The PDK used here is ASAP7 with modified .lib files: the timing, capacitance and power values were changed, while the .lef, .gds and wire RC files are unchanged. All results below are for the modified .lib, and differ from what the original PDK gives.

File: src/rtl/mem_stage_pkg.sv
// -----------------------------------------------------------------------------
// mem_stage_pkg
//   Shared definitions for the memory stage of the 16-bit core: datapath width
//   default, branch condition codes, flag bit positions and FSM state encodings.
// -----------------------------------------------------------------------------
package mem_stage_pkg;

    // Default datapath and address width.
    localparam int DW_DEFAULT = 16;

    // Position of each flag inside the {V,Z,N} flag register.
    localparam int FLAG_V = 2;
    localparam int FLAG_Z = 1;
    localparam int FLAG_N = 0;

    // Branch condition codes (ex_cond).
    localparam logic [2:0] COND_NEQ    = 3'b000; // Z=0
    localparam logic [2:0] COND_EQ     = 3'b001; // Z=1
    localparam logic [2:0] COND_GT     = 3'b010; // Z=0 & N=0
    localparam logic [2:0] COND_NEG    = 3'b011; // N=1
    localparam logic [2:0] COND_GE     = 3'b100; // Z=1 | N=0
    localparam logic [2:0] COND_LE     = 3'b101; // Z=1 | N=1
    localparam logic [2:0] COND_OVF    = 3'b110; // V=1
    localparam logic [2:0] COND_UNCOND = 3'b111; // always

    // Memory-access FSM states.
    typedef enum logic {
        S_IDLE = 1'b0,
        S_WAIT = 1'b1
    } state_e;

endpackage : mem_stage_pkg

File: src/rtl/mem_stage_branch_eval.sv
// -----------------------------------------------------------------------------
// branch_eval
//   Purely combinational branch resolution: decides whether a branch with
//   condition code `cond` is taken against the flag register `flags`.
//
// Ports:
//   cond   in  3  branch condition code (COND_* in mem_stage_pkg)
//   flags  in  3  {V,Z,N} flag register
//   taken  out 1  branch is taken
// -----------------------------------------------------------------------------
module branch_eval
    import mem_stage_pkg::*;
(
    input  logic [2:0] cond,
    input  logic [2:0] flags,
    output logic       taken
);

    logic v;
    logic z;
    logic n;

    assign v = flags[FLAG_V];
    assign z = flags[FLAG_Z];
    assign n = flags[FLAG_N];

    // NOTE: every always_comb output gets a default before the case so no
    // path leaves it unassigned; otherwise synthesis infers a latch.
    always_comb begin
        taken = 1'b0;
        case (cond)
            COND_NEQ:    taken = ~z;
            COND_EQ:     taken = z;
            COND_GT:     taken = ~z & ~n;
            COND_NEG:    taken = n;
            COND_GE:     taken = z | ~n;
            COND_LE:     taken = z | n;
            COND_OVF:    taken = v;
            COND_UNCOND: taken = 1'b1;
            default:     taken = 1'b0;
        endcase
    end

endmodule : branch_eval

File: src/rtl/mem_stage.sv
// -----------------------------------------------------------------------------
// mem_stage
//   Pipeline stage after execute. Holds the {V,Z,N} flag register, resolves
//   branches/jumps into a registered one-cycle PC redirect, performs loads and
//   stores against a ready-handshake data memory, and produces registered
//   write-back results. The execute stage is stalled while an access waits.
//
// Configuration:
//   DM_TIMEOUT_EN  when defined, a wait counter aborts an access that has not
//                  seen dm_ready after TIMEOUT_CYCLES wait cycles and sets the
//                  sticky dm_err output. When undefined, WAIT waits forever and
//                  neither the counter nor dm_err exists.
//
// Ports:
//   clk, rst                 clock (rising edge), synchronous active-high reset
//   ex_*                     instruction from execute (valid, result, flags,
//                            targets, decode bits, cond, dst)
//   ex_stall                 execute must hold; instruction not accepted
//   redirect, redirect_pc    one-cycle fetch redirect and its target
//   dm_req/we/addr/wdata     data memory request
//   dm_rdata, dm_ready       data memory response
//   wb_valid/we/dst/data     registered write-back
//   flags_q                  {V,Z,N} flag register
//   dm_err                   sticky access timeout (DM_TIMEOUT_EN only)
// -----------------------------------------------------------------------------
module mem_stage
    import mem_stage_pkg::*;
#(
    parameter int DW = DW_DEFAULT
`ifdef DM_TIMEOUT_EN
    ,
    parameter int TIMEOUT_CYCLES = 255
`endif
) (
    input  logic          clk,
    input  logic          rst,

    input  logic          ex_valid,
    input  logic [DW-1:0] ex_alu_result,
    input  logic          ex_v,
    input  logic          ex_z,
    input  logic          ex_n,
    input  logic          ex_set_flags,
    input  logic [DW-1:0] ex_store_data,
    input  logic [DW-1:0] ex_branch_target,
    input  logic [DW-1:0] ex_jump_target,
    input  logic          ex_is_load,
    input  logic          ex_is_store,
    input  logic          ex_is_branch,
    input  logic          ex_is_jump,
    input  logic [2:0]    ex_cond,
    input  logic          ex_reg_write,
    input  logic [3:0]    ex_dst,
    output logic          ex_stall,

    output logic          redirect,
    output logic [DW-1:0] redirect_pc,

    output logic          dm_req,
    output logic          dm_we,
    output logic [DW-1:0] dm_addr,
    output logic [DW-1:0] dm_wdata,
    input  logic [DW-1:0] dm_rdata,
    input  logic          dm_ready,
`ifdef DM_TIMEOUT_EN
    output logic          dm_err,
`endif

    output logic          wb_valid,
    output logic          wb_we,
    output logic [3:0]    wb_dst,
    output logic [DW-1:0] wb_data,
    output logic [2:0]    flags_q
);

    // ------------------------------------------------------------------
    // State
    // ------------------------------------------------------------------
    state_e        state_q,       state_d;
    logic [2:0]    flags_d;

    // Captured memory access, held stable for the whole WAIT period.
    logic [DW-1:0] addr_q,        addr_d;
    logic [DW-1:0] wdata_q,       wdata_d;
    logic          we_q,          we_d;
    logic [3:0]    dst_q,         dst_d;

    logic          redirect_q,    redirect_d;
    logic [DW-1:0] redirect_pc_q, redirect_pc_d;

    logic          wb_valid_q,    wb_valid_d;
    logic          wb_we_q,       wb_we_d;
    logic [3:0]    wb_dst_q,      wb_dst_d;
    logic [DW-1:0] wb_data_q,     wb_data_d;

`ifdef DM_TIMEOUT_EN
    // Value of the wait counter in the last WAIT cycle before abort.
    localparam logic [7:0] WAIT_LAST = 8'(TIMEOUT_CYCLES - 1);

    logic [7:0]    wait_cnt_q,    wait_cnt_d;
    logic          dm_err_q,      dm_err_d;

    assign dm_err = dm_err_q;
`endif

    logic accept;
    logic taken;
    logic is_mem;

    // ------------------------------------------------------------------
    // Branch resolution against the flags left by the last older setter
    // ------------------------------------------------------------------
    branch_eval u_branch_eval (
        .cond  (ex_cond),
        .flags (flags_q),
        .taken (taken)
    );

    // ------------------------------------------------------------------
    // Combinational outputs
    // ------------------------------------------------------------------
    assign ex_stall    = (state_q == S_WAIT);
    assign dm_req      = (state_q == S_WAIT);
    assign dm_we       = dm_req & we_q;
    assign dm_addr     = addr_q;
    assign dm_wdata    = wdata_q;

    assign redirect    = redirect_q;
    assign redirect_pc = redirect_pc_q;

    assign wb_valid    = wb_valid_q;
    assign wb_we       = wb_we_q;
    assign wb_dst      = wb_dst_q;
    assign wb_data     = wb_data_q;

    // The instruction presented during a redirect cycle is on the wrong path.
    assign accept = ex_valid & ~ex_stall & ~redirect_q;
    assign is_mem = ex_is_load | ex_is_store;

    // ------------------------------------------------------------------
    // Next-state logic
    // ------------------------------------------------------------------
    always_comb begin
        state_d       = state_q;
        flags_d       = flags_q;
        addr_d        = addr_q;
        wdata_d       = wdata_q;
        we_d          = we_q;
        dst_d         = dst_q;
        redirect_d    = 1'b0;
        redirect_pc_d = '0;
        wb_valid_d    = 1'b0;
        wb_we_d       = 1'b0;
        wb_dst_d      = '0;
        wb_data_d     = '0;
`ifdef DM_TIMEOUT_EN
        wait_cnt_d    = wait_cnt_q;
        dm_err_d      = dm_err_q;
`endif

        case (state_q)
            S_IDLE: begin
                if (accept) begin
                    if (ex_set_flags) begin
                        flags_d = {ex_v, ex_z, ex_n};
                    end

                    if (is_mem) begin
                        state_d = S_WAIT;
                        addr_d  = ex_alu_result;
                        wdata_d = ex_store_data;
                        we_d    = ex_is_store;
                        dst_d   = ex_dst;
`ifdef DM_TIMEOUT_EN
                        wait_cnt_d = '0;
`endif
                    end else begin
                        // ALU, branch and jump (link value in ex_alu_result).
                        wb_valid_d = 1'b1;
                        wb_we_d    = ex_reg_write;
                        wb_dst_d   = ex_dst;
                        wb_data_d  = ex_alu_result;

                        if (ex_is_jump) begin
                            redirect_d    = 1'b1;
                            redirect_pc_d = ex_jump_target;
                        end else if (ex_is_branch && taken) begin
                            redirect_d    = 1'b1;
                            redirect_pc_d = ex_branch_target;
                        end
                    end
                end
            end

            S_WAIT: begin
                if (dm_ready) begin
                    state_d    = S_IDLE;
                    wb_valid_d = 1'b1;
                    wb_we_d    = ~we_q;
                    wb_dst_d   = dst_q;
                    wb_data_d  = we_q ? '0 : dm_rdata;
`ifdef DM_TIMEOUT_EN
                end else if (wait_cnt_q == WAIT_LAST) begin
                    // Abandon the access: no write-back, flag the error.
                    state_d  = S_IDLE;
                    dm_err_d = 1'b1;
                end else begin
                    wait_cnt_d = wait_cnt_q + 8'd1;
`endif
                end
            end

            default: begin
                state_d = S_IDLE;
            end
        endcase
    end

    // ------------------------------------------------------------------
    // Registers
    // ------------------------------------------------------------------
    // NOTE: state is updated with non-blocking assignments so every flop
    // samples the pre-edge values regardless of statement order.
    always_ff @(posedge clk) begin
        if (rst) begin
            state_q       <= S_IDLE;
            flags_q       <= '0;
            addr_q        <= '0;
            wdata_q       <= '0;
            we_q          <= 1'b0;
            dst_q         <= '0;
            redirect_q    <= 1'b0;
            redirect_pc_q <= '0;
            wb_valid_q    <= 1'b0;
            wb_we_q       <= 1'b0;
            wb_dst_q      <= '0;
            wb_data_q     <= '0;
`ifdef DM_TIMEOUT_EN
            wait_cnt_q    <= '0;
            dm_err_q      <= 1'b0;
`endif
        end else begin
            state_q       <= state_d;
            flags_q       <= flags_d;
            addr_q        <= addr_d;
            wdata_q       <= wdata_d;
            we_q          <= we_d;
            dst_q         <= dst_d;
            redirect_q    <= redirect_d;
            redirect_pc_q <= redirect_pc_d;
            wb_valid_q    <= wb_valid_d;
            wb_we_q       <= wb_we_d;
            wb_dst_q      <= wb_dst_d;
            wb_data_q     <= wb_data_d;
`ifdef DM_TIMEOUT_EN
            wait_cnt_q    <= wait_cnt_d;
            dm_err_q      <= dm_err_d;
`endif
        end
    end

endmodule : mem_stage

File: config.mk
export PLATFORM = asap7
export DESIGN_NAME = mem_stage
export DESIGN_NICKNAME = d
export VERILOG_FILES = /design/src/rtl/mem_stage_pkg.sv /design/src/rtl/mem_stage_branch_eval.sv /design/src/rtl/mem_stage.sv
export SDC_FILE = /design/constraint.sdc
export NUM_CORES = 1
export LEC_CHECK = 0
export ABC_AREA = 1
export BC_NLDM_LIB_FILES = /design/modified/asap7sc7p5t_AO_RVT_FF_nldm_211120.lib /design/modified/asap7sc7p5t_INVBUF_RVT_FF_nldm_220122.lib /design/modified/asap7sc7p5t_OA_RVT_FF_nldm_211120.lib /design/modified/asap7sc7p5t_SIMPLE_RVT_FF_nldm_211120.lib /design/modified/asap7sc7p5t_SEQ_RVT_FF_nldm_220123.lib
export BUFFER_PORTS_ARGS = -buffer_cell BUFx2_ASAP7_75t_R
export CORE_UTILIZATION = 40
export CORNER = BC
export DETAILED_ROUTE_END_ITERATION = 8
export PLACE_DENSITY = 0.76
export SLEW_MARGIN = 0
export SYNTH_ARGS = -nofsm -noshare
export SYNTH_HDL_FRONTEND = slang
export SYNTH_HIERARCHICAL = 1
export SYNTH_MINIMUM_KEEP_SIZE = 0
export SYNTH_SLANG_ARGS = --single-unit
export TNS_END_PERCENT = 20
File: constraint.sdc
# times in ps, capacitances in fF
create_clock -name clk -period 220 [get_ports clk]
set_input_delay 44 -clock clk [delete_from_list [all_inputs] [get_ports clk]]
set_output_delay 44 -clock clk [all_outputs]
set_load 3 [all_outputs]
File: asap7_excerpts/config.mk
# Some lines of asap7/config.mk
# A value set with ?= is a default, which the design's own settings replace.
export DONT_USE_CELLS          = *x1p*_ASAP7* *xp*_ASAP7*
export DONT_USE_CELLS          += SDF* ICG*
export PLACE_DENSITY ?= 0.60
export MIN_ROUTING_LAYER       ?= M2
export MIN_CLK_ROUTING_LAYER   ?= M4
export MAX_ROUTING_LAYER       ?= M7
File: asap7_excerpts/tech.lef
# Some lines of asap7/lef/asap7_tech_1x_201209.lef
LAYER M1
  TYPE ROUTING ;
  DIRECTION VERTICAL ;
  PITCH 0.036 ;
  WIDTH 0.018 ;
END M1
LAYER M2
  TYPE ROUTING ;
  DIRECTION HORIZONTAL ;
  WIDTH 0.018 ;
  PITCH 0.045 0.036 ;
END M2
LAYER M3
  TYPE ROUTING ;
  DIRECTION VERTICAL ;
  PITCH 0.036 ;
  WIDTH 0.018 ;
END M3
LAYER M4
  TYPE ROUTING ;
  DIRECTION HORIZONTAL ;
  PITCH 0.048 ;
  WIDTH 0.024 ;
END M4
LAYER M5
  TYPE ROUTING ;
  DIRECTION VERTICAL ;
  PITCH 0.048 ;
  WIDTH 0.024 ;
END M5
LAYER M6
  TYPE ROUTING ;
  DIRECTION HORIZONTAL ;
  PITCH 0.064 ;
  WIDTH 0.032 ;
END M6
LAYER M7
  TYPE ROUTING ;
  DIRECTION VERTICAL ;
  PITCH 0.064 ;
  WIDTH 0.032 ;
  TYPE ROUTING ;
  DIRECTION VERTICAL ;
END M7
# Some lines of asap7/lef/asap7sc7p5t_28_R_1x_220121a.lef
SITE asap7sc7p5t
  CLASS CORE ;
  SIZE 0.054 BY 0.270 ;
END asap7sc7p5t
File: asap7_excerpts/setRC.tcl
# Some lines of asap7/setRC.tcl
# Resistance in kohm and capacitance in fF, per um of wire. Final timing uses extracted values instead.
set_layer_rc -layer M2 -resistance 4.62311E-02 -capacitance 1.84542E-01
set_layer_rc -layer M3 -resistance 3.63251E-02 -capacitance 1.53955E-01
set_layer_rc -layer M4 -resistance 2.03083E-02 -capacitance 1.89434E-01
set_layer_rc -layer M5 -resistance 1.93005E-02 -capacitance 1.71593E-01
set_layer_rc -layer M6 -resistance 1.18619E-02 -capacitance 1.76146E-01
set_layer_rc -layer M7 -resistance 1.25311E-02 -capacitance 1.47030E-01
set_wire_rc -signal -resistance 3.23151E-02 -capacitance 1.73323E-01
set_wire_rc -clock -resistance 5.13971E-02 -capacitance 1.44549E-01
File: asap7_excerpts/modified/cells.lib
/* Modified .lib (not the original ASAP7 values) */
/* An excerpt, not the whole library; the values are the modified ones that the flow read. It holds,
   for a selection of cell families, the type with the most total area after synthesis of the first
   run. It also covers part of the worst setup path after layout of the first run. Some of that
   path's arcs have their delay table, with only the index points near the path's slews and loads.
   Further tables are examples, with their first few index points only. Units and nominal
   conditions, the same in each file, are given once. Everything else is left out. */
/* /design/modified/asap7sc7p5t_AO_RVT_FF_nldm_211120.lib (modified) */
library (asap7sc7p5t_AO_RVT_FF_nldm_211120) {
  delay_model : table_lookup;
  capacitive_load_unit (1,ff);
  leakage_power_unit : "1pW";
  time_unit : "1ps";
  voltage_unit : "1V";
  input_threshold_pct_fall : 50;
  input_threshold_pct_rise : 50;
  nom_voltage : 0.77;
  output_threshold_pct_fall : 50;
  output_threshold_pct_rise : 50;
  slew_lower_threshold_pct_fall : 10;
  slew_lower_threshold_pct_rise : 10;
  slew_upper_threshold_pct_fall : 90;
  slew_upper_threshold_pct_rise : 90;
  lu_table_template (delay_template_7x7_x1) {
    variable_1 : input_net_transition;
    variable_2 : total_output_net_capacitance;
  }
  power_lut_template (power_template_7x7_x1) {
    variable_1 : input_transition_time;
    variable_2 : total_output_net_capacitance;
  }
  cell (AOI21x1_ASAP7_75t_R) {
    area : 0.11664;
    leakage_power () {
      value : 114.725;
    }
    pin (Y) {
      direction : output;
      function : "(!A1 * !B) + (!A2 * !B)";
      timing () {
        related_pin : "A1";
        timing_sense : negative_unate;
        timing_type : combinational;
        cell_rise (delay_template_7x7_x1) {
          index_1 ("5, 10");
          index_2 ("0.36, 0.72, 1.44");
          values ( \
            "6.80368, 7.98498, 10.2358", \
            "7.87552, 9.18876, 11.4785" \
          );
        }
      }
      internal_power () {
        related_pin : "B";
        when : "(!A1 * !A2)";
        rise_power (power_template_7x7_x1) {
          index_1 ("5, 10");
          index_2 ("0.36, 0.72");
          values ( \
            "0.435232, 0.44164", \
            "0.427908, 0.431463" \
          );
        }
      }
    }
    pin (A1) {
      direction : input;
      capacitance : 1.05382;
    }
    pin (A2) {
      direction : input;
      capacitance : 0.926304;
    }
    pin (B) {
      direction : input;
      capacitance : 1.05538;
    }
  }
}
/* /design/modified/asap7sc7p5t_INVBUF_RVT_FF_nldm_220122.lib (modified) */
library (asap7sc7p5t_INVBUF_RVT_FF_nldm_211120) {
  lu_table_template (delay_template_7x7_x1) {
    variable_1 : input_net_transition;
    variable_2 : total_output_net_capacitance;
  }
  cell (BUFx12f_ASAP7_75t_R) {
    area : 0.26244;
    leakage_power () {
      value : 1132.44;
    }
    pin (Y) {
      direction : output;
      function : "A";
    }
    pin (A) {
      direction : input;
      capacitance : 2.62777;
    }
  }
  cell (BUFx3_ASAP7_75t_R) {
    area : 0.08748;
    pin (Y) {
      direction : output;
      function : "A";
      timing () {
        related_pin : "A";
        timing_sense : positive_unate;
        timing_type : combinational;
        cell_fall (delay_template_7x7_x1) {
          index_1 ("20, 40, 80");
          index_2 ("1.44, 2.88, 5.76");
          values ( \
            "25.8165, 28.2764, 32.4299", \
            "32.8291, 35.4861, 39.8238", \
            "42.7142, 45.5917, 50.1764" \
          );
        }
      }
    }
    pin (A) {
      direction : input;
      capacitance : 0.700448;
    }
  }
  cell (INVx1_ASAP7_75t_R) {
    area : 0.04374;
    leakage_power () {
      value : 61.3185;
    }
    pin (Y) {
      direction : output;
      function : "!A";
      timing () {
        related_pin : "A";
        timing_sense : negative_unate;
        timing_type : combinational;
        cell_rise (delay_template_7x7_x1) {
          index_1 ("5, 10");
          index_2 ("0.72, 1.44, 2.88");
          values ( \
            "5.25102, 7.24765, 11.1574", \
            "6.74533, 8.94786, 12.84" \
          );
        }
      }
    }
    pin (A) {
      direction : input;
      capacitance : 0.519624;
    }
  }
}
/* /design/modified/asap7sc7p5t_OA_RVT_FF_nldm_211120.lib (modified) */
library (asap7sc7p5t_OA_RVT_FF_nldm_211120) {
  lu_table_template (delay_template_7x7_x1) {
    variable_1 : input_net_transition;
    variable_2 : total_output_net_capacitance;
  }
  cell (OAI21x1_ASAP7_75t_R) {
    area : 0.11664;
    leakage_power () {
      value : 102.564;
    }
    pin (Y) {
      direction : output;
      function : "(!A1 * !A2) + (!B)";
      timing () {
        related_pin : "A1";
        timing_sense : negative_unate;
        timing_type : combinational;
        cell_rise (delay_template_7x7_x1) {
          index_1 ("5, 10");
          index_2 ("0.72, 1.44");
          values ( \
            "8.0053, 10.017", \
            "9.586, 11.5662" \
          );
        }
      }
    }
    pin (A1) {
      direction : input;
      capacitance : 1.26399;
    }
    pin (A2) {
      direction : input;
      capacitance : 1.1005;
    }
    pin (B) {
      direction : input;
      capacitance : 1.40647;
    }
  }
}
/* /design/modified/asap7sc7p5t_SIMPLE_RVT_FF_nldm_211120.lib (modified) */
library (asap7sc7p5t_SIMPLE_RVT_FF_nldm_250407) {
  lu_table_template (delay_template_7x7) {
    variable_1 : input_net_transition;
    variable_2 : total_output_net_capacitance;
  }
  power_lut_template (power_template_7x7) {
    variable_1 : input_transition_time;
    variable_2 : total_output_net_capacitance;
  }
  cell (AND3x1_ASAP7_75t_R) {
    area : 0.08748;
    cell_leakage_power : 128.32;
    leakage_power () {
      value : 128.32;
    }
    pin (Y) {
      direction : output;
      function : "(A * B * C)";
      timing () {
        related_pin : "A";
        timing_sense : positive_unate;
        timing_type : combinational;
        cell_rise (delay_template_7x7) {
          index_1 ("5, 10, 20");
          index_2 ("0.72, 1.44");
          values ( \
            "16.8361, 19.5724", \
            "18.1783, 20.8994", \
            "20.8389, 23.5743" \
          );
        }
      }
    }
    pin (A) {
      direction : input;
      capacitance : 0.614123;
    }
    pin (B) {
      direction : input;
      capacitance : 0.5757;
    }
    pin (C) {
      direction : input;
      capacitance : 0.606692;
    }
  }
  cell (NAND3x1_ASAP7_75t_R) {
    area : 0.16038;
    cell_leakage_power : 243.433;
    leakage_power () {
      value : 243.433;
    }
    pin (Y) {
      direction : output;
      function : "(!A) + (!B) + (!C)";
      timing () {
        related_pin : "A";
        timing_sense : negative_unate;
        timing_type : combinational;
        cell_rise (delay_template_7x7) {
          index_1 ("5, 10");
          index_2 ("0.72, 1.44, 2.88");
          values ( \
            "7.69998, 10.0297, 14.4357", \
            "9.42731, 11.701, 16.1106" \
          );
        }
      }
      internal_power () {
        related_pin : "C";
        rise_power (power_template_7x7) {
          index_1 ("5, 10, 20");
          index_2 ("0.72, 1.44");
          values ( \
            "1.3127, 1.31522", \
            "1.29184, 1.2942", \
            "1.27666, 1.27893" \
          );
        }
      }
    }
    pin (A) {
      direction : input;
      capacitance : 1.20758;
    }
    pin (B) {
      direction : input;
      capacitance : 1.17467;
    }
    pin (C) {
      direction : input;
      capacitance : 1.1334;
    }
  }
  cell (NOR2x1_ASAP7_75t_R) {
    area : 0.08748;
    pin (Y) {
      direction : output;
      function : "(!A * !B)";
      timing () {
        related_pin : "B";
        timing_sense : negative_unate;
        timing_type : combinational;
        cell_fall (delay_template_7x7) {
          index_1 ("20, 40");
          index_2 ("0.72, 1.44");
          values ( \
            "12.863, 16.6827", \
            "16.2297, 21.1947" \
          );
        }
      }
    }
    pin (A) {
      direction : input;
      capacitance : 0.936918;
    }
    pin (B) {
      direction : input;
      capacitance : 0.949603;
    }
  }
  cell (NOR2x2_ASAP7_75t_R) {
    area : 0.1458;
    cell_leakage_power : 108.263;
    leakage_power () {
      value : 108.263;
    }
    pin (Y) {
      direction : output;
      function : "(!A * !B)";
    }
    pin (A) {
      direction : input;
      capacitance : 1.81315;
    }
    pin (B) {
      direction : input;
      capacitance : 1.91486;
    }
  }
  cell (OR2x2_ASAP7_75t_R) {
    area : 0.08748;
    cell_leakage_power : 137.771;
    leakage_power () {
      value : 137.771;
    }
    pin (Y) {
      direction : output;
      function : "(A) + (B)";
      timing () {
        related_pin : "A";
        timing_sense : positive_unate;
        timing_type : combinational;
        cell_rise (delay_template_7x7) {
          index_1 ("5, 10, 20");
          index_2 ("1.44, 2.88");
          values ( \
            "14.1409, 16.4726", \
            "15.686, 18.0117", \
            "18.598, 20.9237" \
          );
        }
      }
    }
    pin (A) {
      direction : input;
      capacitance : 0.470778;
    }
    pin (B) {
      direction : input;
      capacitance : 0.469074;
    }
  }
}
/* /design/modified/asap7sc7p5t_SEQ_RVT_FF_nldm_220123.lib (modified) */
library (asap7sc7p5t_SEQ_RVT_FF_nldm_220123) {
  lu_table_template (delay_template_7x7) {
    variable_1 : input_net_transition;
    variable_2 : total_output_net_capacitance;
  }
  power_lut_template (passive_power_template_7x1) {
    variable_1 : input_transition_time;
  }
  cell (DFFHQNx1_ASAP7_75t_R) {
    area : 0.2916;
    leakage_power () {
      value : 316.466;
    }
    pin (QN) {
      direction : output;
      function : "IQN";
      timing () {
        related_pin : "CLK";
        timing_sense : non_unate;
        timing_type : rising_edge;
        cell_rise (delay_template_7x7) {
          index_1 ("10, 20, 40");
          index_2 ("2.88, 5.76");
          values ( \
            "49.3609, 59.5944", \
            "52.2712, 62.4835", \
            "56.4264, 66.6374" \
          );
        }
      }
    }
    pin (CLK) {
      direction : input;
      capacitance : 0.391508;
      internal_power () {
        when : "(!D * !QN)";
        fall_power (passive_power_template_7x1) {
          index_1 ("5, 10, 20");
          values ( \
            "0.985416, 0.977462, 0.970383" \
          );
        }
      }
    }
    pin (D) {
      direction : input;
      capacitance : 0.466012;
    }
    ff (IQN,IQNN) {
      clocked_on : "CLK";
      next_state : "!D";
    }
  }
}
(results with the modified .lib)
Word-level counts from Yosys, hierarchy flattened
Cells that the tools add are included.
- logic and storage cells: 63
- bits of input ports: 100
- register bits after elaboration: 80
- multiplexer cells: 26
- eq/ne operators: 7
- bitwise logic cells: 13
- reductions and logical operators: 5
- operators with widths (cell ; count):
    16-bit two-way mux ; 6
    16-bit case mux with 2 select lines ; 1
    3-bit == test (second input constant) ; 4
    4-bit two-way mux ; 3
    1-bit two-way mux ; 11
    1-bit case mux with 8 select lines ; 1
    4-bit case mux with 2 select lines ; 1
    3-bit by 2-bit == test with 1-bit output (second input constant) ; 2
    1-bit inverter ; 6
    1-bit case mux with 2 select lines ; 3
    3-bit AND reduction ; 2
    1-bit bitwise AND ; 4
    4-bit OR reduction ; 1
    3-bit by 1-bit == test with 1-bit output (second input constant) ; 1
    3-bit logical NOT ; 1
    1-bit OR ; 3
    1-bit logical AND ; 1

Logic depth before layout (Yosys ltp)
Gate-level depths: netlist of the first run.
- depth in word-level cells: 6
- gate-level depth with buffers: 9
- mapped depth without buffers: 9

By module
The synthesis of the first run kept the hierarchy.
- modules (own cells, without submodules) (module ; cells each ; seq. area each (µm²) ; instances ; area each (µm²)):
    mem_stage ; 483 ; 23.328 ; 1 ; 64.414
    branch_eval ; 16 ; 0.000 ; 1 ; 1.516

Worst setup path after synthesis of the first run
Ideal clock, no wire load.
- kind: register -> register
- start: reg flags_q[1]
- end: reg redirect_pc_q[4], in the netlist redirect_pc[4]
- stages on the path, launching flop included: 10
- required time: 203.6 ps
- data arrival time: 200.2 ps
- clock period less this slack: 216.6 ps
- library setup time: 16.4 ps
- buffers on the path: 1
- path slack: 3.4 ps
- cell sequence: DFFHQNx1 > INVx1 > OR2x2 > OAI21x1 > INVx1 > NAND3x1 > NAND2x1 > BUFx2 > OA21x2 > NOR2x2
- cells in the longest elaborated chain, start to end: 6
- RTL lines (item ; RTL line ; text):
    from (decl) ; mem_stage.sv:73 ; output logic [2:0] flags_q
    from (signal assigned) ; mem_stage.sv:244 ; flags_q <= flags_d;
    1-bit inverter ; mem_stage_branch_eval.sv:32, mem_stage_branch_eval.sv:34 ;
    1-bit bitwise AND ; mem_stage_branch_eval.sv:34 ; COND_GT: taken = ~z & ~n;
    1-bit case mux with 8 select lines * ; mem_stage_branch_eval.sv:31 ; case (cond)
    named net taken ; mem_stage.sv:107 ; logic taken;
    1-bit logical AND * ; mem_stage.sv:187 ; end else if (ex_is_branch && taken) begin
    16-bit two-way mux * ; mem_stage.sv:187 ;
    16-bit two-way mux * ; mem_stage.sv:184 ; if (ex_is_jump) begin
    to (signal assigned) ; mem_stage.sv:250 ; redirect_pc_q <= redirect_pc_d;
    to (decl) ; mem_stage.sv:89 ; logic [DW-1:0] redirect_pc_q, redirect_pc_d;
Mark *: on every way through the listed nets, which the timed path passes. The rest lies on a longest branch.
A chain may end at the register's enable or synchronous reset.

Worst setup path after layout of the first run
- start: reg state_q, in the netlist dm_req
- end: out dm_we
- cells in the longest elaborated chain, start to end: 1
- RTL lines (item ; RTL line ; text):
    from (decl) ; mem_stage.sv:79 ; state_e state_q, state_d;
    from (signal assigned) ; mem_stage.sv:243 ; state_q <= state_d;
    1-bit bitwise AND ; mem_stage.sv:124 ; assign dm_we = dm_req & we_q;
    to (decl) ; mem_stage.sv:60 ; output logic dm_we,
No other way between the ends.

The excerpt's cells in the synthesized netlist of the first run
- instances and area (cell ; count ; area of all instances (µm²)):
    DFFHQNx1 ; 80 ; 23.328
    NAND3x1 ; 73 ; 11.708
    AOI21x1 ; 58 ; 6.765
    OAI21x1 ; 46 ; 5.365
    INVx1 ; 111 ; 4.855
    NOR2x2 ; 11 ; 1.604
    OR2x2 ; 17 ; 1.487
    BUFx12f ; 5 ; 1.312
    NOR2x1 ; 10 ; 0.875
    BUFx3 ; 2 ; 0.175
    AND3x1 ; 1 ; 0.087
    types not in the excerpt (11) ; 85 ; 8.369
    total ; 499 ; 65.931

Worst setup path after layout of the first run, arc by arc
Extracted parasitics: loads include the wires, and delays are computed at the effective capacitance, not at the whole load.
- kind: register -> output
- launch clock arrival: 72.3 ps
- arcs (cell ; timing arc ; edges ; input wire delay (ps) ; input slew (ps) ; output load (fF) ; cell delay (ps)):
    DFFHQNx1 ; CLK -> QN ; rise -> rise ; 0.0 ; 22.8 ; 4.31 ; 57.8
    NOR2x1 ; B -> Y ; rise -> fall ; 0.4 ; 39.3 ; 0.97 ; 17.8
    BUFx3 ; A -> Y ; fall -> fall ; 0.1 ; 20.0 ; 3.77 ; 29.3
- data arrival time: 178.3 ps
- required time: 176.0 ps
- path slack: -2.3 ps

(results with the modified .lib)
==> results.json, run 1 <==
{
  "max_freq_mhz": 4500,
  "arrival_ps": 178,
  "dpl_cell_area_sq_um": 79.6,
  "skew_ps": 3.89,
  "seq_area_sq_um": 23.3,
  "grt_max_degree": 57,
  "seq_area_frac_synth": 0.354,
  "crit-reg2reg-launch": "dm_req",
  "clk_path_buf_depth": 2,
  "drcViolationCount": 0,
  "postSynthNetCount": 599,
  "drtPass1Iterations": 2,
  "cts_tree": "built",
  "violations": "setup timing",
  "ioPinCount": 177,
  "crit_fanout": 4,
  "rrSetupSlack_ps": 6,
  "ys.flop_type": "DFFHQNx1",
  "clock-root-buffer": "BUFx4",
  "tightestPinTransition_ps": 165,
  "yosys-top-cells-area": "DFFHQNx1, NAND3x1, AOI21x1, OAI21x1, INVx1",
  "drt_iter0_markers": 41,
  "yosysTopAreaCell": "DFFHQNx1",
  "cts.reportedPaths.clkPinSlew_ps": 23,
  "syn_avg_cell_area_sq_um": 0.132,
  "grt_pass1_vias": 5031,
  "internal_power_uw": 1090,
  "grt_overflow": 0,
  "core_sq_um": 162,
  "synth.ff_latch_count": 80,
  "slew_violations": 0,
  "finalCriticalPeriod_ps": 222,
  "synthArstFlopShare": 0,
  "h-tree-depth": 3,
  "timing.slew.headroom": 0.485,
  "sw_frac_of_total": 0.247,
  "wl_per_cell_um": 1.72,
  "drive_gt1_frac": 0.450,
  "cp-endpoint": "dm_we",
  "portBuffers": 176,
  "drv_cap": 0,
  "power.leakage_uw": 0.103,
  "clockPowerShare": 0.220,
  "fin_nets": 848,
  "hold_viol_final": 0,
  "required_ps": 176,
  "final_antenna_net_count": 0,
  "setup_tns_ps": -2.27,
  "synthCells": 499,
  "grt_pass1_wl_mm": 2.35,
  "fill_cells": 740,
  "synthesis.area_sq_um": 65.9,
  "power.switching_uw": 356,
  "track_usage": 0.0820,
  "ys_types": 22,
  "insertion_delay_ps": 73,
  "crit_path_end_kind": "output pin",
  "yosys_warnings": 33,
  "hold_ws_ps": 3.64,
  "gp_congestion": 0.569,
  "period_share": 1.01,
  "r2r_end": "dm_wdata[12]",
  "worstSetupStartpointType": "flop",
  "die_w_um": 14.8,
  "area_delta_synth_final_pct": 31.9,
  "rows": 47,
  "p_seq_frac": 0.544,
  "finalWorstSetupSlack_ps": -2.27,
  "p_per_area_mw_per_mm2": 16600,
  "hold_path.class": "in2reg",
  "diodes": 0,
  "status": "finished, violations left",
  "rsz0062_at_grt": "true",
  "vias": 4886,
  "cts_buffers": 9,
  "finalSetupViolations": 1,
  "comb_power_share": 0.235,
  "initial_core_util": 0.406,
  "wl_mm": 1.46,
  "path_class": "reg2out",
  "postLayoutCellArea_sq_um": 87.0,
  "die_area_sq_um": 220,
  "via_per_inst": 5.77,
  "synth_top_area_share": 0.354,
  "startpoint": "dm_req",
  "ir_worst_vdd_mv": 4.81,
  "reg2regPathDepth": 5,
  "dpl.hpwl_mm": 1.09,
  "die_height_um": 14.8,
  "cts.sinks": 80,
  "multi_input_area_sq_um": 33.0
}
-- sequential cells by signal (all words and copies together) (netlist names) --
name / count
dm_wdata: 16
flags_q: 3
dm_addr: 16
redirect_pc: 16
redirect: 1
wb_we: 1
wb_data: 16
dm_req: 1
wb_dst: 4
we_q: 1
wb_valid: 1
dst_q: 4
-- Yosys cell counts, types with 5 or more instances --
master    count
OR2x2        17
BUFx4f        5
NAND3x1      73
BUFx12f       5
NOR2x2       11
OAI21x1      46
NOR2x1       10
BUFx2        13
DFFHQNx1     80
OA21x2       17
INVx1       111
NAND2x1      33
AOI21x1      58
BUFx6f        9
-- layout make-up --
type                            instances  area share
Clock inverter                          4     0.00352
Multi-Input combinational cell        269       0.379
Inverter                              116      0.0610
Sequential cell                        80       0.268
Timing Repair Buffer                  272       0.242
Tap cell                               94      0.0315
Clock buffer                           12      0.0146
-- per-layer routing --
layer / vias to the layer above / GRT usage / part of all wire / wire length [um]
M7: - / 0 / 0 / 0
M6: 0 / 0 / 0 / 0
M5: 0 / 0.0470 / 0.079 / 115
M4: 120 / 0.0300 / 0.082 / 120
M3: 285 / 0.161 / 0.48 / 695
M2: 2436 / 0.164 / 0.36 / 528
M1: 2045 / - / - / -
-- power by group through the flow --
| stage | Sequential, uW | Clock, uW | Combinational [uW] |
|---|---|---|---|
| after detailed placement | 814 | 0 | 307 |
| after global placement | 814 | 0 | 303 |
| after floorplan | 814 | 0 | 219 |
| final | 785 | 318 | 339 |
| after global routing | 786 | 340 | 353 |
| after CTS | 785 | 323 | 336 |
-- what timing repair did --
item	in CTS	in global routing
resized for setup	1	5
setup endpoints to repair	3	5
setup buffers	2	0
hold buffers	68	9
hold endpoints to repair	67	9
-- stage by stage --
stage / worst slack [ps] / std cells / utilization / power, uW
after global routing: -12.2 / 847 / 0.536 / 1480
final: -2.27 / 847 / 0.536 / 1440
after CTS: -7.33 / 838 / 0.531 / 1440
after detailed placement: 3.77 / 753 / 0.490 / 1120
after global placement: 6.34 / 753 / 0.490 / 1120
after floorplan: 3.36 / 499 / - / 1030
-- kinds of logic (layout without fill, tap and decap cells) --
family | after synthesis | count (layout) | share of synthesized area
buffers and inverters | 150 | 404 | 0.146
and+or+nand+nor | 146 | 146 | 0.287
AOI/OAI and AO/OA | 123 | 123 | 0.213
DFF | 80 | 80 | 0.354
-- cells in the final DEF, fill, tap and decap left out, drive strengths merged, types with 2 or more instances in the layout --
| cell | instances |
|---|---|
| BUF | 284 |
| OAI21 | 46 |
| INV | 120 |
| NAND3 | 74 |
| DFFHQN | 80 |
| OA21 | 17 |
| NAND2 | 33 |
| OR2 | 17 |
| AO21 | 2 |
| AOI21 | 58 |
| NOR2 | 21 |
-- worst min-delay path by stage --
stage                             start             end  slack (ps)  cells after the start
finish              ex_branch_target[6]  redirect_pc[6]           4                      4
global route        ex_branch_target[6]  redirect_pc[6]         0.2                      4
CTS                 ex_branch_target[5]  redirect_pc[5]        0.07                      4
detailed placement          dm_wdata[0]     dm_wdata[0]          47                      3
global placement            dm_wdata[9]     dm_wdata[9]          47                      3
floorplan                     ex_dst[0]       wb_dst[0]          44                      2
-- worst max-delay path, stage by stage, from the launching register on --
cell and delay (ps):
DFFHQNx1 58, NOR2x1 18, BUFx3 29
Note: power is estimated with default switching activity, not from simulation.
==> run 2, diff against run 1 <==
--- a/config.mk
+++ b/config.mk
@@ -8,10 +8,12 @@
 export ABC_AREA = 1
 export BC_NLDM_LIB_FILES = /design/modified/asap7sc7p5t_AO_RVT_FF_nldm_211120.lib /design/modified/asap7sc7p5t_INVBUF_RVT_FF_nldm_220122.lib /design/modified/asap7sc7p5t_OA_RVT_FF_nldm_211120.lib /design/modified/asap7sc7p5t_SIMPLE_RVT_FF_nldm_211120.lib /design/modified/asap7sc7p5t_SEQ_RVT_FF_nldm_220123.lib
 export BUFFER_PORTS_ARGS = -buffer_cell BUFx2_ASAP7_75t_R
+export CELL_PAD_IN_SITES_DETAIL_PLACEMENT = 0
+export CELL_PAD_IN_SITES_GLOBAL_PLACEMENT = 1
 export CORE_UTILIZATION = 40
 export CORNER = BC
 export DETAILED_ROUTE_END_ITERATION = 8
-export PLACE_DENSITY = 0.76
+export PLACE_DENSITY = 0.92
 export SLEW_MARGIN = 0
 export SYNTH_ARGS = -nofsm -noshare
 export SYNTH_HDL_FRONTEND = slang
(results with the modified .lib)
==> run 2 against run 1 <==
Compared with the run above:
- the flow now finishes without violations
- core utilization is 0.46 points lower
- clock-buffer cell count shrank 1
- clock power down 4%
- sequential share of layout area increased by 0.25 points
- sequential power about the same
- highest routed layer unchanged
==> results.json, run 2 (synthesized netlist as in run 1, its figures left out) <==
{
  "core_sq_um": 162,
  "h-tree-depth": 3,
  "grt_max_degree": 57,
  "gp_congestion": 0.556,
  "tightestPinTransition_ps": 154,
  "clk_path_buf_depth": 2,
  "worstSetupStartpointType": "flop",
  "period_share": 0.991,
  "reg2regPathDepth": 5,
  "hold_depth": 4,
  "rsz0062_at_grt": "true",
  "drt_iter0_markers": 99,
  "cts.sinks": 80,
  "diodes": 0,
  "crit_fanout": 4,
  "finalSetupViolations": 0,
  "wl_per_cell_um": 1.67,
  "arrival_ps": 174,
  "vias": 4873,
  "area_delta_synth_final_pct": 30.8,
  "wl_mm": 1.41,
  "cts.reportedPaths.clkPinSlew_ps": 24,
  "max_freq_mhz": 4590,
  "hold_ws_ps": 4.72,
  "ioPinCount": 177,
  "finalPower_uw": 1420,
  "p_per_area_mw_per_mm2": 16500,
  "path_class": "reg2out",
  "drive_gt1_frac": 0.447,
  "final_antenna_net_count": 0,
  "layout_commonest_cell": "BUFx2",
  "finalWorstSetupSlack_ps": 2.04,
  "grt_overflow": 0,
  "drv_cap": 0,
  "dpl_cell_area_sq_um": 78.9,
  "cts_buffers": 9,
  "drtPass1Iterations": 2,
  "cts_tree": "built",
  "fin_nets": 842,
  "wl_m4_um": 119,
  "crit_path_end_kind": "output pin",
  "grt_pass1_wl_mm": 2.28,
  "clock-root-buffer": "BUFx4",
  "die_height_um": 14.8,
  "most-common-layout-cells": "BUFx2, INVx1, DFFHQNx1, NAND3x1, AOI21x1",
  "route.m3.wl_um": 664,
  "die_w_um": 14.8,
  "portBuffers": 176,
  "setup_tns_ps": 0,
  "via_per_inst": 5.79,
  "status": "finished clean",
  "skew_ps": 3.86,
  "wl_m2_um": 534,
  "hold_viol_final": 0,
  "required_ps": 176,
  "initial_core_util": 0.406,
  "finalCriticalPeriod_ps": 218,
  "die_area_sq_um": 220,
  "timing.slew.headroom": 0.518,
  "ir_worst_vdd_mv": 4.80,
  "insertion_delay_ps": 73,
  "dpl.hpwl_mm": 1.06,
  "slew_violations": 0,
  "postLayoutCellArea_sq_um": 86.2,
  "track_usage": 0.0793,
  "power.leakage_uw": 0.102,
  "fill_cells": 797,
  "hold_path.class": "in2reg",
  "grt_pass1_vias": 4857,
  "drcViolationCount": 0,
  "dp_slack_ps": -4.75,
  "rows": 47
}
## run 2: timing repair
item	in CTS	in global routing
resized for setup	2	6
setup buffers	2	1
hold endpoints to repair	70	7
setup endpoints to repair	3	31
hold buffers	67	7
pin swaps	0	0
## run 2: stage by stage
stage,std cells,util
after floorplan,499,-
after global placement,748,0.486
after detailed placement,748,0.486
after CTS,833,0.526
after global routing,841,0.531
final,841,0.531
## run 2: layout make-up
class / instances / area, sq um / area share
well taps: 94 / 2.74 / 0.0318
clock buffers: 11 / 1.15 / 0.0134
clock inverters: 5 / 0.365 / 0.00423
multi-input cells: 269 / 33.0 / 0.382
flip-flops and latches: 80 / 23.3 / 0.271
repair buffers: 266 / 20.4 / 0.236
inverters: 116 / 5.31 / 0.0615
## run 2: path summary, 6_finish.rpt
check / start / end / slack [ps]
max reg2reg: dm_req / dm_wdata[5] / 5
min: ex_reg_write / wb_we / 5
min reg2reg: dm_wdata[6] / dm_wdata[6] / 48
max: dm_req / dm_we / 2
## run 2: where the power goes
group,switching (uW),internal (uW)
clock,163,143
combinational,182,149
sequential,6.26,779
total,351,1070
## run 2: critical path, stage by stage (launching register included)
cell and delay [ps]:
DFFHQNx2 58, NOR2x1 15, BUFx3 27
## run 2: layer usage
metal | GRT usage | vias to the layer above | part of all wire
M6 | 0 | 0 | 0
M7 | 0 | - | 0
M5 | 0.0374 | 0 | 0.062
M1 | - | 2033 | -
M2 | 0.167 | 2479 | 0.38
M3 | 0.154 | 261 | 0.47
M4 | 0.0298 | 100 | 0.085
==> run 3, diff against run 2 <==
--- a/config.mk
+++ b/config.mk
@@ -10,6 +10,7 @@
 export BUFFER_PORTS_ARGS = -buffer_cell BUFx2_ASAP7_75t_R
 export CELL_PAD_IN_SITES_DETAIL_PLACEMENT = 0
 export CELL_PAD_IN_SITES_GLOBAL_PLACEMENT = 1
+export CORE_MARGIN = 2
 export CORE_UTILIZATION = 40
 export CORNER = BC
 export DETAILED_ROUTE_END_ITERATION = 8
==> constraint.sdc (replaced) <==
# times in ps, capacitances in fF
create_clock -name clk -period 260 [get_ports clk]
set_input_delay 52 -clock clk [delete_from_list [all_inputs] [get_ports clk]]
set_output_delay 52 -clock clk [all_outputs]
set_load 3 [all_outputs]
(results with the modified .lib)
==> run 3 against run 2 <==
Compared with the run above:
- register-to-register slack gained 17 ps
- clock-buffer cell count grew 1
- flip-flop and latch count is the same
- critical endpoint unchanged
- largest cell class unchanged
==> results.json, run 3 (synthesized netlist as in run 1, its figures left out) <==
{
  "status": "finished clean",
  "initial_core_util": 0.417,
  "core_sq_um": 158,
  "grt_pass1_vias": 4758,
  "drt_iter0_markers": 76,
  "h-tree-depth": 3,
  "gp_congestion": 0.545,
  "cts.sinks": 80,
  "dpl_cell_area_sq_um": 78.7,
  "comb_power_share": 0.226,
  "finalSetupViolations": 0,
  "path_class": "reg2out",
  "fill_cells": 786,
  "route.m3.wl_um": 698,
  "timing.slew.headroom": 0.531,
  "drtPass1Iterations": 4,
  "clock-root-buffer": "BUFx4",
  "hold_path.class": "in2reg",
  "grt_overflow": 0,
  "vias": 4858,
  "via_per_inst": 5.95,
  "cts_buffers": 9,
  "wl_m4_um": 180,
  "critPathBufInv": 1,
  "portBuffers": 176,
  "crit_family": "flip-flops",
  "wl_mm": 1.61,
  "p_seq_frac": 0.552,
  "fin_nets": 820,
  "skew_ps": 4.70,
  "drv_cap": 0,
  "tightestPinTransition_ps": 150,
  "final_cells": 817,
  "internal_power_uw": 907,
  "numPlacedInstances": 745,
  "wl_per_cell_um": 1.97,
  "power.leakage_uw": 0.0988,
  "track_usage": 0.0683,
  "layout_commonest_cell": "BUFx2",
  "crit_fanout": 4,
  "slew_violations": 0,
  "worstSetupStartpointType": "flop",
  "cp_cell_sequence": "NOR2x1 -> BUFx2",
  "area_delta_synth_final_pct": 27.9,
  "rsz0062_at_grt": "false",
  "post-route-util": 0.533,
  "die_height_um": 16.8,
  "max_freq_mhz": 4090,
  "period_share": 0.940,
  "setup_tns_ps": 0,
  "cts.reportedPaths.clkPinSlew_ps": 26,
  "drcViolationCount": 0,
  "hold_ws_ps": 4.42,
  "finalCriticalPeriod_ps": 244,
  "power.switching_uw": 297,
  "top_layer_used": "M5",
  "ir_worst_vdd_mv": 3.33,
  "dpl.hpwl_mm": 1.26,
  "insertion_delay_ps": 75,
  "diodes": 0,
  "crit_path_max_incr_delay_ps": 65,
  "arrival_ps": 192,
  "cp_slowest_cell": "DFFHQNx1",
  "sw_frac_of_total": 0.247,
  "grt_max_degree": 57,
  "die_w_um": 16.8,
  "ioPinCount": 177,
  "clk_path_buf_depth": 2,
  "postLayoutCellArea_sq_um": 84.3,
  "cts_setup_buffers": 0,
  "cts_tree": "built",
  "hold_viol_final": 0,
  "final_antenna_net_count": 0,
  "clockPowerShare": 0.222,
  "wl_m2_um": 606,
  "drive_gt1_frac": 0.428,
  "most-common-layout-cells": "BUFx2, INVx1, DFFHQNx1, NAND3x1, AOI21x1",
  "rows": 46,
  "grt_pass1_wl_mm": 2.46,
  "crit_path_end_kind": "output pin",
  "die_area_sq_um": 284,
  "required_ps": 208,
  "p_per_area_mw_per_mm2": 14300
}
-- run 3: cell types whose count changed in the layout (fill, tap and decap cells not counted), sizes merged --
cell  before  now
BUF      277  256
INV      121  120
-- run 3: metrics by stage --
step,power [uW],setup slack [ps]
2_1_floorplan,874,43.4
3_3_place_gp,939,28.4
3_5_place_dp,943,25.1
4_1_cts,1210,12.3
5_1_grt,1240,5.24
6_report,1200,15.7
-- run 3: routing by layer --
metal / vias up / GRT usage
M1: 1989 / -
M2: 2479 / 0.141
M3: 296 / 0.125
M4: 94 / 0.0305
M5: 0 / 0.0388
M6: 0 / 0
M7: - / 0
-- run 3: what timing repair did --
item,4_1_cts,5_1_grt
setup endpoints to repair,0,1
resized for setup,0,0
hold buffers,41,16
endpoints found under the hold margin,44,21
-- run 3: worst min-delay path: stages --
cell and delay (ps):
BUFx2 20, NAND3x1 14, AOI21x1 8
-- run 3: worst paths after layout --
check / start / to / slack, ps / depth (start not counted)
max: dm_req / dm_we / 16 / 2
min: ex_alu_result[6] / dm_addr[6] / 4 / 3
max reg2reg: dm_req / dm_addr[15] / 22 / 5
min reg2reg: dm_addr[6] / dm_addr[6] / 48 / 3
-- run 3: final cells by class --
| class | count | area [sq um] | share of cell area |
|---|---|---|---|
| Multi-Input combinational cell | 269 | 33.0 | 0.391 |
| Sequential cell | 80 | 23.3 | 0.277 |
| Clock inverter | 4 | 0.306 | 0.00363 |
| Tap cell | 92 | 2.68 | 0.0318 |
| Clock buffer | 12 | 1.27 | 0.0150 |
| Timing Repair Buffer | 244 | 18.5 | 0.219 |
| Inverter | 116 | 5.29 | 0.0628 |
-- run 3: power groups by stage --
stage               logic, uW  clock network (uW)  registers (uW)
floorplan                 185                   0             689
global placement          250                   0             689
detailed placement        253                   0             690
CTS                       268                 272             664
global route              285                 286             665
finish                    272                 268             664
